<file path="src/rtl/spi_flash_pkg.sv">
// Shared types and constants for the SPI flash command sequencer.
//   state_e     : sequencer FSM states
//   OP_*        : common flash instruction bytes
//   HDR_W/TOT_W : widths of the header-length and total-length counters
//   calc_hdr    : header length (opcode + optional address + dummy bytes)
package spi_flash_pkg;

  typedef enum logic [2:0] {
    ST_IDLE = 3'd0,
    ST_REQ  = 3'd1,
    ST_HDR  = 3'd2,
    ST_DATA = 3'd3,
    ST_WAIT = 3'd4,
    ST_DONE = 3'd5
  } state_e;

  localparam logic [7:0] OP_READ = 8'h03;
  localparam logic [7:0] OP_PP   = 8'h02;
  localparam logic [7:0] OP_RDSR = 8'h05;
  localparam logic [7:0] OP_WREN = 8'h06;

  // Largest header is 1 + 4 + 15 = 20 bytes.
  localparam int HDR_W = 5;
  // Largest transfer is 20 + 65535 bytes; x8 still fits in 24 bits.
  localparam int TOT_W = 17;

  function automatic logic [HDR_W-1:0] calc_hdr(input logic addr_en,
                                                input logic [3:0] dummy,
                                                input int addr_bytes);
    logic [HDR_W-1:0] a;
    a = addr_en ? HDR_W'(addr_bytes) : {HDR_W{1'b0}};
    return 5'd1 + a + {1'b0, dummy};
  endfunction

endpackage

</file>
<file path="src/rtl/spi_flash_cmd_seq_rx_filter.sv">
// Read-side filter for the SPI flash command sequencer.
// Counts every byte returned by spi_master during a command, drops the
// header-phase bytes and anything beyond the expected total, and forwards
// data-phase bytes of read commands with one cycle of latency.
//   clock, rst_n  : block clock, synchronous active-low reset
//   clr           : restart the byte count (command accepted)
//   en            : a command is in flight
//   rd, hdr, total: latched command shape
//   m_rd_vld/data : spi_master read port
//   rx_full       : all expected bytes have been received
//   rx_vld/data   : forwarded read payload
module spi_flash_rx_filter
  import spi_flash_pkg::*;
(
  input  logic             clock,
  input  logic             rst_n,
  input  logic             clr,
  input  logic             en,
  input  logic             rd,
  input  logic [HDR_W-1:0] hdr,
  input  logic [TOT_W-1:0] total,
  input  logic             m_rd_vld,
  input  logic [7:0]       m_rd_data,
  output logic             rx_full,
  output logic             rx_vld,
  output logic [7:0]       rx_data
);

  logic [TOT_W-1:0] cnt_q, cnt_d;
  logic             vld_q, vld_d;
  logic [7:0]       data_q, data_d;

  // Byte counting and header/overflow filtering.
  always_comb begin
    cnt_d  = cnt_q;
    vld_d  = 1'b0;
    data_d = data_q;
    if (clr) begin
      cnt_d = {TOT_W{1'b0}};
    end else if (en && m_rd_vld && (cnt_q != total)) begin
      // Count saturates at total so late bytes are ignored entirely.
      cnt_d = cnt_q + TOT_W'(1);
      if (rd && (cnt_q >= {{(TOT_W-HDR_W){1'b0}}, hdr})) begin
        vld_d  = 1'b1;
        data_d = m_rd_data;
      end else begin
        vld_d = 1'b0;
      end
    end else begin
      cnt_d = cnt_q;
    end
  end

  // Filter state registers.
  always_ff @(posedge clock) begin
    if (!rst_n) begin
      cnt_q  <= {TOT_W{1'b0}};
      vld_q  <= 1'b0;
      data_q <= 8'h00;
    end else begin
      cnt_q  <= cnt_d;
      vld_q  <= vld_d;
      data_q <= data_d;
    end
  end

  assign rx_full = (cnt_q == total);
  assign rx_vld  = vld_q;
  assign rx_data = data_q;

endmodule

</file>
<file path="src/rtl/spi_flash_cmd_seq.sv">
// SPI flash command sequencer: turns one flash command (opcode, optional
// address, dummy bytes, data phase) into a spi_master transfer request,
// streams header bytes then write data / read filler into spi_master, and
// reports completion or timeout.
//   client : cmd_* (command), tx_* (write payload), rx_* (read payload),
//            done/err (completion strobe, err=1 on timeout/protocol error)
//   master : m_request/m_req_len/m_busy/m_finish, write port m_wr_*,
//            read port m_rd_*
module spi_flash_cmd_seq
  import spi_flash_pkg::*;
#(
  parameter int         ADDR_BYTES = 3,
  parameter logic [7:0] FILL       = 8'h00,
  parameter int         TIMEOUT    = 4096
) (
  input  logic        clock,
  input  logic        rst_n,
  input  logic        cmd_valid,
  output logic        cmd_ready,
  input  logic [7:0]  cmd_opcode,
  input  logic        cmd_addr_en,
  input  logic [31:0] cmd_addr,
  input  logic [3:0]  cmd_dummy,
  input  logic [15:0] cmd_len,
  input  logic        cmd_rd,
  input  logic [7:0]  tx_data,
  input  logic        tx_valid,
  output logic        tx_ready,
  output logic [7:0]  rx_data,
  output logic        rx_vld,
  output logic        done,
  output logic        err,
  output logic        m_request,
  output logic [23:0] m_req_len,
  input  logic        m_busy,
  input  logic        m_finish,
  output logic        m_wr_en,
  output logic [7:0]  m_wr_data,
  input  logic        m_wr_ready,
  input  logic        m_rd_vld,
  input  logic [7:0]  m_rd_data
);

  localparam int TMO_W = $clog2(TIMEOUT) + 1;

  state_e           state_q, state_d;
  logic [7:0]       opcode_q, opcode_d;
  logic [31:0]      addr_q, addr_d;
  logic             addr_en_q, addr_en_d;
  logic [15:0]      len_q, len_d;
  logic             rd_q, rd_d;
  logic [HDR_W-1:0] hdr_q, hdr_d;
  logic [TOT_W-1:0] total_q, total_d;
  logic [HDR_W-1:0] idx_q, idx_d;
  logic [15:0]      dcnt_q, dcnt_d;
  logic [TMO_W-1:0] tmo_q, tmo_d;
  logic             fin_q, fin_d;
  logic             done_q, done_d;
  logic             err_q, err_d;

  logic             accept_s;
  logic [HDR_W-1:0] hdr_new_s;
  logic [1:0]       abyte_sel_s;
  logic [7:0]       hdr_byte_s;
  logic             request_s, wr_en_s, tx_ready_s;
  logic [7:0]       wr_data_s;
  logic             rx_full_s;
  logic             tmo_hit_s;

  assign accept_s  = cmd_valid && (state_q == ST_IDLE);
  assign hdr_new_s = calc_hdr(cmd_addr_en, cmd_dummy, ADDR_BYTES);
  assign tmo_hit_s = (tmo_q == TMO_W'(TIMEOUT - 1));
  // Header index 1 carries the most significant used address byte.
  assign abyte_sel_s = 2'(3'(ADDR_BYTES) - idx_q[2:0]);

  // Header byte for the current header index: opcode, address, then filler.
  always_comb begin
    if (idx_q == {HDR_W{1'b0}}) begin
      hdr_byte_s = opcode_q;
    end else if (addr_en_q && (idx_q <= HDR_W'(ADDR_BYTES))) begin
      hdr_byte_s = addr_q[{abyte_sel_s, 3'b000} +: 8];
    end else begin
      hdr_byte_s = FILL;
    end
  end

  // Next-state and handshake logic.
  always_comb begin
    state_d    = state_q;
    opcode_d   = opcode_q;
    addr_d     = addr_q;
    addr_en_d  = addr_en_q;
    len_d      = len_q;
    rd_d       = rd_q;
    hdr_d      = hdr_q;
    total_d    = total_q;
    idx_d      = idx_q;
    dcnt_d     = dcnt_q;
    tmo_d      = tmo_q;
    fin_d      = fin_q;
    err_d      = 1'b0;
    request_s  = 1'b0;
    wr_en_s    = 1'b0;
    wr_data_s  = 8'h00;
    tx_ready_s = 1'b0;
    case (state_q)
      ST_IDLE: begin
        if (accept_s) begin
          opcode_d  = cmd_opcode;
          addr_d    = cmd_addr;
          addr_en_d = cmd_addr_en;
          len_d     = cmd_len;
          rd_d      = cmd_rd;
          hdr_d     = hdr_new_s;
          total_d   = {{(TOT_W-HDR_W){1'b0}}, hdr_new_s} + {1'b0, cmd_len};
          idx_d     = {HDR_W{1'b0}};
          dcnt_d    = 16'd0;
          tmo_d     = {TMO_W{1'b0}};
          fin_d     = 1'b0;
          state_d   = ST_REQ;
        end else begin
          state_d = ST_IDLE;
        end
      end
      ST_REQ: begin
        request_s = 1'b1;
        if (m_finish) begin
          err_d   = 1'b1;
          state_d = ST_DONE;
        end else if (m_busy) begin
          state_d = ST_HDR;
        end else if (tmo_hit_s) begin
          err_d   = 1'b1;
          state_d = ST_DONE;
        end else begin
          tmo_d = tmo_q + TMO_W'(1);
        end
      end
      ST_HDR: begin
        wr_data_s = hdr_byte_s;
        wr_en_s   = m_wr_ready;
        if (m_finish) begin
          err_d   = 1'b1;
          state_d = ST_DONE;
        end else if (m_wr_ready) begin
          if (idx_q == (hdr_q - HDR_W'(1))) begin
            tmo_d   = {TMO_W{1'b0}};
            state_d = (len_q == 16'd0) ? ST_WAIT : ST_DATA;
          end else begin
            idx_d = idx_q + HDR_W'(1);
          end
        end else begin
          idx_d = idx_q;
        end
      end
      ST_DATA: begin
        if (rd_q) begin
          wr_data_s = FILL;
          wr_en_s   = m_wr_ready;
        end else begin
          wr_data_s  = tx_data;
          tx_ready_s = m_wr_ready;
          wr_en_s    = tx_valid && m_wr_ready;
        end
        if (m_finish) begin
          err_d   = 1'b1;
          state_d = ST_DONE;
        end else if (wr_en_s) begin
          if (dcnt_q == (len_q - 16'd1)) begin
            tmo_d   = {TMO_W{1'b0}};
            state_d = ST_WAIT;
          end else begin
            dcnt_d = dcnt_q + 16'd1;
          end
        end else begin
          dcnt_d = dcnt_q;
        end
      end
      ST_WAIT: begin
        // finish may arrive before the last read byte; remember it.
        if ((m_finish || fin_q) && rx_full_s) begin
          state_d = ST_DONE;
        end else if (tmo_hit_s) begin
          err_d   = 1'b1;
          state_d = ST_DONE;
        end else begin
          tmo_d = tmo_q + TMO_W'(1);
          fin_d = fin_q || m_finish;
        end
      end
      ST_DONE: begin
        state_d = ST_IDLE;
      end
      default: begin
        state_d = ST_IDLE;
      end
    endcase
    done_d = (state_d == ST_DONE);
  end

  // FSM and command registers.
  always_ff @(posedge clock) begin
    if (!rst_n) begin
      state_q   <= ST_IDLE;
      opcode_q  <= 8'h00;
      addr_q    <= 32'h0;
      addr_en_q <= 1'b0;
      len_q     <= 16'd0;
      rd_q      <= 1'b0;
      hdr_q     <= {HDR_W{1'b0}};
      total_q   <= {TOT_W{1'b0}};
      idx_q     <= {HDR_W{1'b0}};
      dcnt_q    <= 16'd0;
      tmo_q     <= {TMO_W{1'b0}};
      fin_q     <= 1'b0;
      done_q    <= 1'b0;
      err_q     <= 1'b0;
    end else begin
      state_q   <= state_d;
      opcode_q  <= opcode_d;
      addr_q    <= addr_d;
      addr_en_q <= addr_en_d;
      len_q     <= len_d;
      rd_q      <= rd_d;
      hdr_q     <= hdr_d;
      total_q   <= total_d;
      idx_q     <= idx_d;
      dcnt_q    <= dcnt_d;
      tmo_q     <= tmo_d;
      fin_q     <= fin_d;
      done_q    <= done_d;
      err_q     <= err_d;
    end
  end

  spi_flash_rx_filter u_rx (
    .clock     (clock),
    .rst_n     (rst_n),
    .clr       (accept_s),
    .en        (state_q != ST_IDLE),
    .rd        (rd_q),
    .hdr       (hdr_q),
    .total     (total_q),
    .m_rd_vld  (m_rd_vld),
    .m_rd_data (m_rd_data),
    .rx_full   (rx_full_s),
    .rx_vld    (rx_vld),
    .rx_data   (rx_data)
  );

  // Handshakes are gated by rst_n so an abort drops them immediately.
  assign cmd_ready = (state_q == ST_IDLE);
  assign m_request = request_s && rst_n;
  assign m_wr_en   = wr_en_s && rst_n;
  assign tx_ready  = tx_ready_s && rst_n;
  assign m_wr_data = wr_data_s;
  assign m_req_len = (request_s && rst_n) ? {4'b0000, total_q, 3'b000} : 24'd0;
  assign done      = done_q;
  assign err       = err_q;

endmodule

</file>
<file path="config.mk">
export PLATFORM = ihp-sg13g2
export DESIGN_NAME = spi_flash_cmd_seq
export DESIGN_NICKNAME = d
export VERILOG_FILES = /design/src/rtl/spi_flash_pkg.sv /design/src/rtl/spi_flash_cmd_seq_rx_filter.sv /design/src/rtl/spi_flash_cmd_seq.sv
export SDC_FILE = /design/constraint.sdc
export NUM_CORES = 1
export LEC_CHECK = 0
export ABC_AREA = 1
export BUFFER_PORTS_ARGS = -buffer_cell sg13g2_buf_2
export CAP_MARGIN = 30
export CORE_MARGIN = 24
export CORE_UTILIZATION = 55
export CTS_BUF_LIST = sg13g2_buf_16
export DETAILED_ROUTE_END_ITERATION = 8
export PLACE_DENSITY_LB_ADDON = 0.3
export SYNTH_ARGS = -nofsm -noshare
export SYNTH_HDL_FRONTEND = slang
export SYNTH_HIERARCHICAL = 1
export SYNTH_SLANG_ARGS = --single-unit
</file>
<file path="constraint.sdc">
create_clock -name clock -period 2.2 [get_ports clock]
set_input_delay 0.11 -clock clock [delete_from_list [all_inputs] [get_ports clock]]
set_output_delay 0.11 -clock clock [all_outputs]
set_load 0.1 [all_outputs]
</file>
Word level (Yosys, flattened, before mapping):

Index checks and enable logic that the tools add are counted.

* bits in registers: 146
* bits of input ports: 86
* output and inout port bits: 47
* logic and storage cells: 142

* add/sub/neg operators: 10
* order comparisons: 2
* equal/unequal tests: 23
* shift-type cells: 1
* mux-type cells: 58
* bitwise logic cells: 3
* reduce and logical (&&, ||, !) cells: 28

Operators by type and width (count)
* two-way mux 13 bit: 11
* case mux 13 bit (5 select lines): 1
* two-way mux 16 bit: 4
* two-way mux 3 bit: 11
* case mux 16 bit (2 select lines): 1
* indexed part select 32 x 6 -> 8 bit: 1
* two-way mux 8 bit: 3
* != test 2 bit, second input constant: 12
* two-way mux 20 bit: 1
* two-way mux 5 bit: 4
* adder 17 x 1 -> 17 bit, second input constant: 1
* adder 5 x 16 -> 17 bit: 1
* equality test 17 bit: 1
* >= comparator 17 x 5 -> 1 bit: 1
* != test 17 bit: 1
* adder 16 x 1 -> 16 bit, second input constant: 1
* equality test 16 bit: 1
* logical NOT 16 bit: 1
* case mux 8 bit (2 select lines): 1
* subtractor 16 x 1 -> 16 bit, second input constant: 1
* two-way mux 1 bit: 15
* case mux 3 bit (5 select lines): 1
* adder 13 x 1 -> 13 bit, second input constant: 1
* equality test 13 x 12 -> 1 bit, second input constant: 1
* other kinds (30): 48

Depth between registers and ports, before layout:

Gate-level depths: netlist (run 1).

* word-level depth: 7
* gate-level depth with buffers: 24
* gate-level depth less buffers: 23

Modules after synthesis:

The synthesis (run 1) kept the hierarchy.

By module, submodules not included
* spi_flash_cmd_seq: times used 1, cells each 1003, area each 13145.2 µm², sequential area each 5878.7 µm²
* spi_flash_rx_filter: times used 1, cells each 214, area each 2919.3 µm², sequential area each 1273.7 µm²

Least setup slack after synthesis (run 1):

OpenSTA, ideal clock, no wires.

* path kind: input port to output port
* start point: input port rst_n
* end point: output port m_req_len[10]
* data arrival time: 2.174 ns
* required time: 2.090 ns
* path slack: -0.084 ns
* stages: 7
* buffers on the path: 3
* cell sequence: buf_1 > inv_1 > buf_1 > nor2_1 > inv_1 > buf_1 > nor2_1

* word-level cells in the longest chain between the ends: 2

Ends and longest elaborated chain
* start, declared: RTL line spi_flash_cmd_seq.sv:17 `input logic rst_n,`
* logical AND 1 bit
* via m_request: RTL line spi_flash_cmd_seq.sv:33 `output logic m_request,`
* two-way mux 20 bit: RTL line spi_flash_cmd_seq.sv:257 `assign m_req_len = (request_s && rst_n) ? {4'b0000, total_q, 3'b000} : 24'd0;`
* end, declared: RTL line spi_flash_cmd_seq.sv:34 `output logic [23:0] m_req_len,`

The timed path passes the listed nets, and every way through them passes these cells.

Final worst setup path (run 1):

* start point: register len_q[0]
* end point: register dcnt_q[4]

* word-level cells in the longest chain between the ends: 4

Ends and longest elaborated chain
* start, declared: RTL line spi_flash_cmd_seq.sv:50 `logic [15:0] len_q, len_d;`
* start signal, assigned: RTL line spi_flash_cmd_seq.sv:223 `len_q <= len_d;`
* subtractor 16 x 1 -> 16 bit: RTL line spi_flash_cmd_seq.sv:169 `if (dcnt_q == (len_q - 16'd1)) begin`
* equality test 16 bit: RTL line spi_flash_cmd_seq.sv:169
* != test 2 bit (no line)
* AND reduction 5 bit (no line)
* end signal, assigned: RTL line spi_flash_cmd_seq.sv:228 `dcnt_q <= dcnt_d;`
* end, declared: RTL line spi_flash_cmd_seq.sv:55 `logic [15:0] dcnt_q, dcnt_d;`

Every way passes these cells.
A chain may end at the register's enable or synchronous reset.

==> qor.yml, run 1 <==
grt_pass1_wl_um: 58600
placed_area_um2: 18300
dr_wl_metal4_um: 1910
postRouteAntennaNets: 0
max-cap-violations: 0
hold_path.class: "input port to register"
dr.pass1.iters: 4
dieArea_um2: 47900
dp_hpwl_um: 27100
vias: 9103
die_w_um: 219
drive_above_1_share_pct: 17.1
core_area_um2: 28400
fin_cells: 1632
gp_congestion: 0.577
drv_fanout: 1
die_h_um: 219
relSlewSlack_pct: 79.5
setup_ws_ps: -20.1
clock-skew-final_ps: 4.48
grt_use_total_pct: 10.5
critPathKind: "register to register"
ys_types: 33
dp.cells: 1501
end_kind: "register"
wl_per_cell_um: 23.6
crit_arrival_ps: 2380
nets: 1706
power_leakage_nw: 592
fin_crit_sh_pct: 101
metal2_usage_pct: 26.5
final_area_um2: 21700
rows: 44
synth-seq-cells: 146
period_needed_ps: 2220
path_clk_slew_ps: 20
tap_cells: 0
violations: "fanout limit, setup timing"
crit_path_start_kind: "register"
drt_wl_total_um: 38500
multiInputGateArea_um2: 7360
grt-busiest-layer: "Metal2"
critPathMaxFanout: 7
start_util_pct: 56.5
ys.flop_type: "dfrbpq_1"
whs_ps: 29.4
final_hold_viol_count: 0
cts_buffers: 49
overflow: 0
ir_worst_vdd_uv: 5970
clock_tree.root_cell: "buf_16"
routedLengthmetal2_um: 20000
rsz0062_at_grt: "yes"
preCtsSetupSlack_ps: -80.2
htreeDepth: 5
status: "complete, but fails checks"
worstPathRequired_ps: 2360
grt_pass1_vias: 8843
final_cell_mix: "nand2_1, inv_1, tiehi"
slew_violations: 0
drcViolationCount: 0
cts_sinks: 146
worst_pin_slew_ps: 514
ys_seq_area_share_pct: 44.5
power_per_cell_area_nw_per_um2: 440
grt_antenna_before_repair: 0
cts_tree: "built"
ioPinCount: 133
mappedNetlistArea_um2: 16100
use_metal3_pct: 16.2
setup_viol_count_final: 13
layout_commonest_cell: "nand2_1"
wl_metal3_um: 16500
vias_per_cell: 5.58
syn_to_final_growth_pct: 35.1
fmax_mhz: 450
n_antenna_cell: 0
syn_area_per_cell_um2: 13.2
seq_area_um2: 7160
cts_buffer_depth: 3
syn_inst: 1217
drt_iter0_markers: 525
portBuffers: 125
grt_max_degree: 17
ys_warn_count: 4
clock_latency_ps: 290
fill_cells: 1200
grt_util_metal4_pct: 0.642
[per-stage QoR]
step           setup TNS [ps]  total power, mW  util [%]
4_1_cts                     0             9.44      75.3
3_5_place_dp            -1090             4.99      64.3
3_3_place_gp                0             4.96      64.3
2_1_floorplan               0             4.72         -
5_1_grt                 -4230             9.82      76.3
6_report                -86.0             9.54      76.3
[worst paths after layout]
check,from,endpoint,slack [ps],cells past startpoint
max,len_q[0],dcnt_q[4],-20,18
min,cmd_addr[5],addr_q[5],30,3
max reg2reg,len_q[0],dcnt_q[4],-20,18
min reg2reg,addr_q[7],addr_q[7],300,2
[routing by layer]
layer   up-vias  part of all wire, %
Metal5        -                0.023
Metal4        6                  5.0
Metal3      305                   43
Metal2     4125                   52
Metal1     4667                    -
[sequential cells by signal (all words and copies together), names as in the netlist]
signal and count:
total_q 17, u_rx/rx_vld 1, u_rx/rx_data 8, tmo_q 13, addr_q 32, hdr_q 5, done 1, opcode_q 8
state_q 3, dcnt_q 16, err 1, len_q 16, fin_q 1, u_rx/cnt_q 17, idx_q 5, addr_en_q 1
rd_q 1
[cells by family after synthesis]
group,after synthesis,synth area share [%]
other,3,0.136
flip-flops,146,44.5
buffers and inverters,251,10.1
AO/OA/AOI/OAI,213,12.4
XOR/XNOR,38,3.43
AND/OR/NAND/NOR,566,29.4
[worst max-delay path, stage by stage, from the launching register on]
cell and delay (ps):
dfrbpq_2 190, nor3_2 120, nand3_1 140, nor3_2 140, nand4_1 190, nor2_2 120, nand3_1 90, buf_4 110
nor2_2 70, nand2_1 90, nand2_2 60, nand3_1 110, nand2_2 60, buf_1 70, nand4_1 150, nand2_2 130
buf_8 110, nand2_1 70, a21oi_1 70
[where the power goes]
part,switching [mW],internal [mW]
Clock,1.14,3.24
Sequential,0.0810,3.85
Combinational,0.767,0.460
Total,1.99,7.55
[area by class of cell]
class	instances	share of cell area [%]
clock buffer	49	10.2
tie	153	5.12
inverter	193	5.03
timing repair buffer	260	12.3
multi-input combinational	817	33.9
clock inverter	14	0.351
sequential	146	33.0
[Yosys cell counts (all sizes together), types with 3 or more instances]
| master | instances | area, µm² |
|---|---|---|
| xor2 | 9 | 131 |
| and2 | 4 | 36.3 |
| buf | 58 | 533 |
| nor2b | 27 | 263 |
| a221oi | 3 | 43.5 |
| dfrbpq | 146 | 7150 |
| inv | 193 | 1090 |
| a22oi | 6 | 65.1 |
| and3 | 3 | 38.1 |
| nand2 | 236 | 1800 |
| nand2b | 11 | 99.8 |
| nor2 | 126 | 947 |
| o21ai | 131 | 1190 |
| xnor2 | 29 | 421 |
| nor4 | 5 | 54.4 |
| nand3 | 75 | 680 |
| nand4 | 18 | 196 |
| nor3 | 59 | 586 |
| a21oi | 72 | 680 |
[what timing repair did]
item | 4_1_cts | 5_1_grt
setup buffers | 6 | 16
hold endpoints to repair | 47 | 0
resized for setup | 2 | 47
hold buffers | 47 | 0
setup endpoints to repair | 26 | 39
pin swaps | 1 | 22
Power figures use the tool's default switching activity.
==> run 2: changes to the inputs <==
GPL_TIMING_DRIVEN = 0   (was not set)
clock period = 2.19 ns   (was 2.2 ns; I/O delays follow)
==> run 2 against run 1 <==
The flow still finishes with violations (fanout limit, setup timing). Cell area is 2.2% higher. Global-route usage is 0.75 points higher. Flip-flop and latch count stayed put. Critical endpoint is now tmo_q[1].
==> qor.yml, run 2 (synthesis gave the netlist of run 1 again) <==
max_stage_delay_ps: 190  # about the same
internal-power_mw: 7.63  # +1.0%
path_delay_family: "simple AND/OR/NAND/NOR gates"
fin_tns_setup_ps: -23.8  # +62.2 ps
max-cap-violations: 0  # unchanged
reg2reg_slack_ps: -7  # about the same
cts_sinks: 146  # unchanged
seqPwrFrac_pct: 40.8  # -0.4 points
tap_cells: 0  # unchanged
dr.pass1.iters: 5  # +1
holdPathEnd: "addr_q[22]"
path_cells: "nor3_2 > buf_1 > buf_1 > nand4_1 > xnor2_1 > xnor2_1 > nand2_2 > nor2_2 > nand3_1 > nor2_1 > nand3_1 > nor2_2 > nand3_1 > buf_4 > nand2_2 > nand2_2 > buf_8 > buf_16 > nand2_2 > nor2b_2"
p_sw_mw: 2.03  # +2.2%
fmax_mhz: 455  # +1.0%
postRouteAntennaNets: 0  # unchanged
grt_antenna_before_repair: 0  # unchanged
rsz0062_at_grt: "yes"
layout_commonest_cell: "inv_1"
clkPwrFrac_pct: 45.6  # -0.3 points
dp_hpwl_um: 29100  # +7.3%
die_h_um: 219  # unchanged
setup_viol_count_final: 5  # -8
period_needed_ps: 2200  # -22.9 ps
worstHoldStart: "cmd_addr[22]"
power_leakage_nw: 569  # -4.0%
path_common_cell: "nand2_2"
drv_fanout: 1  # unchanged
min_path_cells: 3  # unchanged
dieArea_um2: 47900  # unchanged
violations: "fanout limit, setup timing"
critPathMaxFanout: 8  # +1
relSlewSlack_pct: 78.2  # -1.3 points
syn_to_final_growth_pct: 38.0
cts_buffer_depth: 3  # unchanged
total_power_mw: 9.66  # +1.3%
slew_violations: 0  # unchanged
multiInputGateArea_um2: 7470  # +1.4%
clock_tree.root_cell: "buf_16"
final_hold_viol_count: 0  # unchanged
r2r-start: "len_q[1]"
start_util_pct: 56.5  # unchanged
seq_area_um2: 7160  # about the same
vias_per_cell: 5.72  # +2.5%
drcViolationCount: 0  # unchanged
clock-skew-final_ps: 4.65  # +0.170 ps
reg2regPathDepth: 20  # +2
regMostFlops: "addr_q"
vias: 9494  # +4.3%
grt_pass1_vias: 9172  # +3.7%
power_per_cell_area_nw_per_um2: 436  # -0.91%
top_regs: "addr_q x32, total_q x17, u_rx/cnt_q x17"
htreeDepth: 5  # unchanged
crit_arrival_ps: 2360  # -20 ps
routedLengthmetal2_um: 21100  # +5.3%
cts_buffers: 49  # unchanged
worst_pin_slew_ps: 547  # +33.6 ps
grt_use_total_pct: 11.3  # +0.75 points
path_buf_inv: 5  # +2
drt_iter0_markers: 732  # +39%
gp_congestion: 0.570  # -1.1%
path_clk_slew_ps: 20  # about the same
reg2reg_to: "tmo_q[1]"
n_antenna_cell: 0  # unchanged
cts_tree: "built"
portBuffers: 122  # -2.4%
wl_per_cell_um: 24.9  # +5.9%
critPathKind: "register to register"
status: "complete, but fails checks"
largest_reg_flops: 32  # unchanged
pwr-share-comb_pct: 13.5  # +0.6 points
rows: 44  # unchanged
overflow: 0  # unchanged
drive_above_1_share_pct: 18.7  # +1.6 points
crit_path_start_kind: "register"
setup_ws_ps: -7.19  # +12.9 ps
worstPathRequired_ps: 2350  # about the same
final_cell_mix: "inv_1, nand2_1, tiehi"
path_depth: 20  # +2
dr_wl_metal4_um: 2880  # +51%
core_area_um2: 28400  # unchanged
grt_pass1_wl_um: 62500  # +6.8%
clock_latency_ps: 290  # about the same
fin_crit_sh_pct: 100  # -0.59 points
drt_wl_total_um: 41400  # +7.7%
ir_worst_vdd_uv: 11000  # +84%
ioPinCount: 133  # unchanged
end_kind: "register"
grt_max_degree: 17  # unchanged
slowest_stage: "dfrbpq_2"
fill_cells: 1187  # -1.1%
nets: 1735  # +1.7%
die_w_um: 219  # unchanged
swShare_pct: 21.0  # +0.20 points
wl_metal3_um: 17200  # +4.4%
hold_path.class: "input port to register"
==> run 2: cell types whose count changed in the layout (fill, tap and decap cells not counted), sizes merged <==
cell         delta
buf            +31
dlygate4sd3     -2
==> run 2: layout make-up <==
cell class                      count  share of cell area (%)
Clock inverter                     14                   0.344
Inverter                          193                    4.93
Sequential cell                   146                    32.3
Buffer                             56                    2.30
Timing Repair Buffer              233                    11.4
Clock buffer                       49                    10.0
Multi-Input combinational cell    817                    33.7
Tie cell                          153                    5.01
==> run 2: power groups by stage <==
stage	Combinational, mW	Clock, mW	Sequential [mW]
after floorplan	0.791	0	3.95
after global placement	1.04	0	3.96
after detailed placement	1.10	0	3.96
after CTS	1.21	4.41	3.94
after global routing	1.42	4.55	3.96
final	1.31	4.41	3.94
==> run 2: worst register-to-register path, stage delays in order (launching register included) <==
cell	delay, ps
dfrbpq_2	190
nor3_2	120
buf_1	100
buf_1	90
nand4_1	140
xnor2_1	140
xnor2_1	140
nand2_2	90
nor2_2	70
nand3_1	70
nor2_1	70
nand3_1	120
nor2_2	90
nand3_1	100
buf_4	100
nand2_2	70
nand2_2	90
buf_8	100
buf_16	80
nand2_2	30
nor2b_2	90
==> run 2: per-layer routing <==
layer   part of all wire (%)  track usage (%)  vias to the layer above
Metal5                  0.54            0.203                        -
Metal4                   7.0            0.606                       10
Metal3                    42             16.9                      466
Metal2                    51             28.8                     4291
Metal1                     -                -                     4727
==> run 2: through the flow <==
step / hold slack, ps / util, % / worst slack [ps] / instance area (µm²) / instances
2_1_floorplan: 208 / - / 195 / 17200 / 1367
3_3_place_gp: 274 / 64.3 / -177 / 18300 / 1489
3_5_place_dp: 276 / 65.3 / -481 / 18600 / 1529
4_1_cts: 3.06 / 76.6 / 3.71 / 21800 / 1654
5_1_grt: 9.20 / 78.0 / -166 / 22200 / 1661
6_report: 23.0 / 78.0 / -7.19 / 22200 / 1661
==> run 2: timing repair <==
item | CTS | global route
endpoints found under the setup margin | 33 | 75
endpoints found under the hold margin | 45 | 0
hold buffers | 45 | 0
pin swaps | 12 | 28
setup buffers | 18 | 12
gates resized for setup | 16 | 62
==> run 2: worst max-delay path by stage <==
stage / start / end / slack (ps)
after floorplan: len_q[1] / tmo_q[2] / 190
after global placement: len_q[1] / tmo_q[5] / -180
after detailed placement: len_q[1] / tmo_q[6] / -480
after CTS: len_q[0] / tmo_q[5] / 4
after global routing: len_q[1] / tmo_q[1] / -170
final: len_q[1] / tmo_q[1] / -7
==> run 3: changes to the inputs <==
SETUP_SLACK_MARGIN = 0.02   (was not set)
==> run 3 against run 2 <==
The run still ends with fanout limit, setup timing unresolved. Critical path depth rose by 1. Combinational power about the same. Clock-buffer cell count unchanged. Total power grew 0.25%. Fmax decreased by 1.7%. Critical path type unchanged. Critical endpoint unchanged.
==> qor.yml, run 3 (synthesis gave the netlist of run 1 again) <==
seqPwrFrac_pct: 40.7  # about the same
reg2reg_to: "tmo_q[1]"
relSlewSlack_pct: 78.3  # +0.14 points
gp_congestion: 0.570  # unchanged
dp_hpwl_um: 29100  # unchanged
layout_commonest_cell: "inv_1"
drt_iter0_markers: 718  # -1.9%
fill_cells: 1183  # -0.34%
postRouteAntennaNets: 0  # unchanged
grt_pass1_vias: 9191  # +0.21%
fmax_mhz: 447  # -1.7%
path_clk_slew_ps: 20  # about the same
start_util_pct: 56.5  # unchanged
die_w_um: 219  # unchanged
vias: 9531  # +0.39%
grt_util_metal4_pct: 0.725  # +0.12 points
status: "complete, but fails checks"
regMostFlops: "addr_q"
syn_to_final_growth_pct: 38.5
swShare_pct: 21.1  # +0.074 points
top_regs: "addr_q x32, total_q x17, u_rx/cnt_q x17"
pwr-share-comb_pct: 13.7  # +0.2 points
violations: "fanout limit, setup timing"
htreeDepth: 5  # unchanged
seq_area_um2: 7160  # unchanged
rows: 44  # unchanged
critPathKind: "register to register"
final_hold_viol_count: 0  # unchanged
preCtsSetupSlack_ps: -481  # unchanged
path_delay_family: "simple AND/OR/NAND/NOR gates"
tap_cells: 0  # unchanged
drv_fanout: 1  # unchanged
vias_per_cell: 5.73  # +0.33%
grt_antenna_before_repair: 0  # unchanged
holdPathEnd: "addr_q[2]"
path_buf_inv: 6  # +1
ir_worst_vdd_uv: 9670  # -12%
fin_tns_setup_ps: -395  # -371 ps
end_kind: "register"
slowest_stage: "dfrbpq_2"
crit_arrival_ps: 2400  # +40 ps
setup_ws_ps: -45.9  # -38.7 ps
grt_pass1_wl_um: 62500  # about the same
largest_reg_flops: 32  # unchanged
ioPinCount: 133  # unchanged
clock-skew-final_ps: 3.81  # -0.838 ps
path_common_cell: "nand2_2"
reg2reg_slack_ps: -50  # -40 ps
period_needed_ps: 2240  # +38.7 ps
rsz0062_at_grt: "yes"
critPathMaxFanout: 8  # unchanged
drt_wl_total_um: 41600  # +0.38%
path_cells: "nor3_2 > buf_1 > buf_1 > buf_1 > nand4_1 > xnor2_1 > xnor2_1 > nand2_2 > nor2_2 > nand3_1 > nor2_1 > nand3_1 > nor2_2 > nand3_1 > buf_4 > nand2_2 > nand2_2 > buf_8 > buf_16 > nand2_2 > nor2b_2"
overflow: 0  # unchanged
multiInputGateArea_um2: 7510  # +0.58%
use_metal3_pct: 16.9  # +0.050 points
drcViolationCount: 0  # unchanged
fin_util_pct: 78.3  # +0.27 points
worstHoldStart: "cmd_addr[2]"
core_area_um2: 28400  # unchanged
internal-power_mw: 7.64  # +0.16%
final_cell_mix: "inv_1, nand2_1, tiehi"
clock_latency_ps: 290  # about the same
clkPwrFrac_pct: 45.5  # about the same
wl_per_cell_um: 25.0  # +0.32%
worstPathRequired_ps: 2350  # about the same
setup_viol_count_final: 18  # +13
reg2regPathDepth: 21  # +5.0%
power_per_cell_area_nw_per_um2: 435  # about the same
die_h_um: 219  # unchanged
max-cap-violations: 0  # unchanged
crit_path_start_kind: "register"
portBuffers: 122  # unchanged
drive_above_1_share_pct: 19.5  # +0.83 points
path_depth: 21  # +5.0%
n_antenna_cell: 0  # unchanged
grt_use_total_pct: 11.3  # unchanged
clock_tree.root_cell: "buf_16"
r2r-start: "len_q[1]"
max_stage_delay_ps: 190  # about the same
slew_violations: 0  # unchanged
p_sw_mw: 2.04  # +0.60%
worst_pin_slew_ps: 544  # -3.45 ps
grt-busiest-layer: "Metal2"
final_area_um2: 22200  # +0.34%
min_path_cells: 3  # unchanged
cts_buffers: 49  # unchanged
cts_buffer_depth: 3  # unchanged
fin_crit_sh_pct: 102  # +1.8 points
cts_sinks: 146  # unchanged
metal2_usage_pct: 28.6  # -0.18 points
cts_tree: "built"
power_leakage_nw: 565  # -0.57%
nets: 1736  # +0.058%
hold_path.class: "input port to register"
placed_area_um2: 18600  # unchanged
fin_cells: 1662  # +0.060%
dieArea_um2: 47900  # unchanged
dr.pass1.iters: 4  # -1
dp.cells: 1529  # unchanged
grt_max_degree: 17  # unchanged
==> run 3: cell type report <==
class	count	area share, %
timing repair buffer	234	11.5
clock inverter	14	0.343
sequential	146	32.2
clock buffer	49	9.99
buffer	56	2.29
tie	153	4.99
inverter	193	4.91
multi-input combinational	817	33.8
==> run 3: power groups by stage <==
| stage | clock network [mW] | logic (mW) | registers (mW) |
|---|---|---|---|
| after floorplan | 0 | 0.791 | 3.95 |
| after global placement | 0 | 1.04 | 3.96 |
| after detailed placement | 0 | 1.10 | 3.96 |
| after CTS | 4.41 | 1.22 | 3.94 |
| after global routing | 4.54 | 1.44 | 3.95 |
| final | 4.41 | 1.33 | 3.94 |
==> run 3: metrics by stage <==
step | hold WS (ps) | power [mW]
after detailed placement | 276 | 5.06
final | 25.7 | 9.68
after global routing | 19.7 | 9.94
after global placement | 274 | 4.99
after CTS | 3.06 | 9.57
after floorplan | 208 | 4.74
==> run 3: worst reg2reg max path, stage by stage (launching register included) <==
cell	delay, ps
dfrbpq_2	190
nor3_2	120
buf_1	100
buf_1	60
buf_1	70
nand4_1	140
xnor2_1	150
xnor2_1	140
nand2_2	90
nor2_2	50
nand3_1	70
nor2_1	70
nand3_1	100
nor2_2	100
nand3_1	110
buf_4	100
nand2_2	70
nand2_2	90
buf_8	100
buf_16	80
nand2_2	30
nor2b_2	90
==> run 3: how the worst max path moves through the flow <==
| stage | from | end | slack [ps] |
|---|---|---|---|
| 6_report | len_q[1] | tmo_q[1] | -50 |
| 5_1_grt | len_q[1] | tmo_q[1] | -190 |
| 4_1_cts | len_q[0] | tmo_q[7] | 20 |
| 3_5_place_dp | len_q[1] | tmo_q[6] | -480 |
| 3_3_place_gp | len_q[1] | tmo_q[5] | -180 |
| 2_1_floorplan | len_q[1] | tmo_q[2] | 190 |
==> run 3: timing repair <==
item / in CTS / in global routing
resized for setup: 19 / 75
pin swaps: 15 / 31
setup buffers: 18 / 12
hold buffers: 45 / 0
endpoints found under the setup margin: 33 / 76
hold endpoints to repair: 45 / 0
gates cloned: 0 / 0
==> run 3: metal layers <==
layer	wire length, µm	up-vias
Metal5	229	-
Metal2	21300	4327
Metal1	-	4729
Metal3	17300	461
Metal4	2780	14
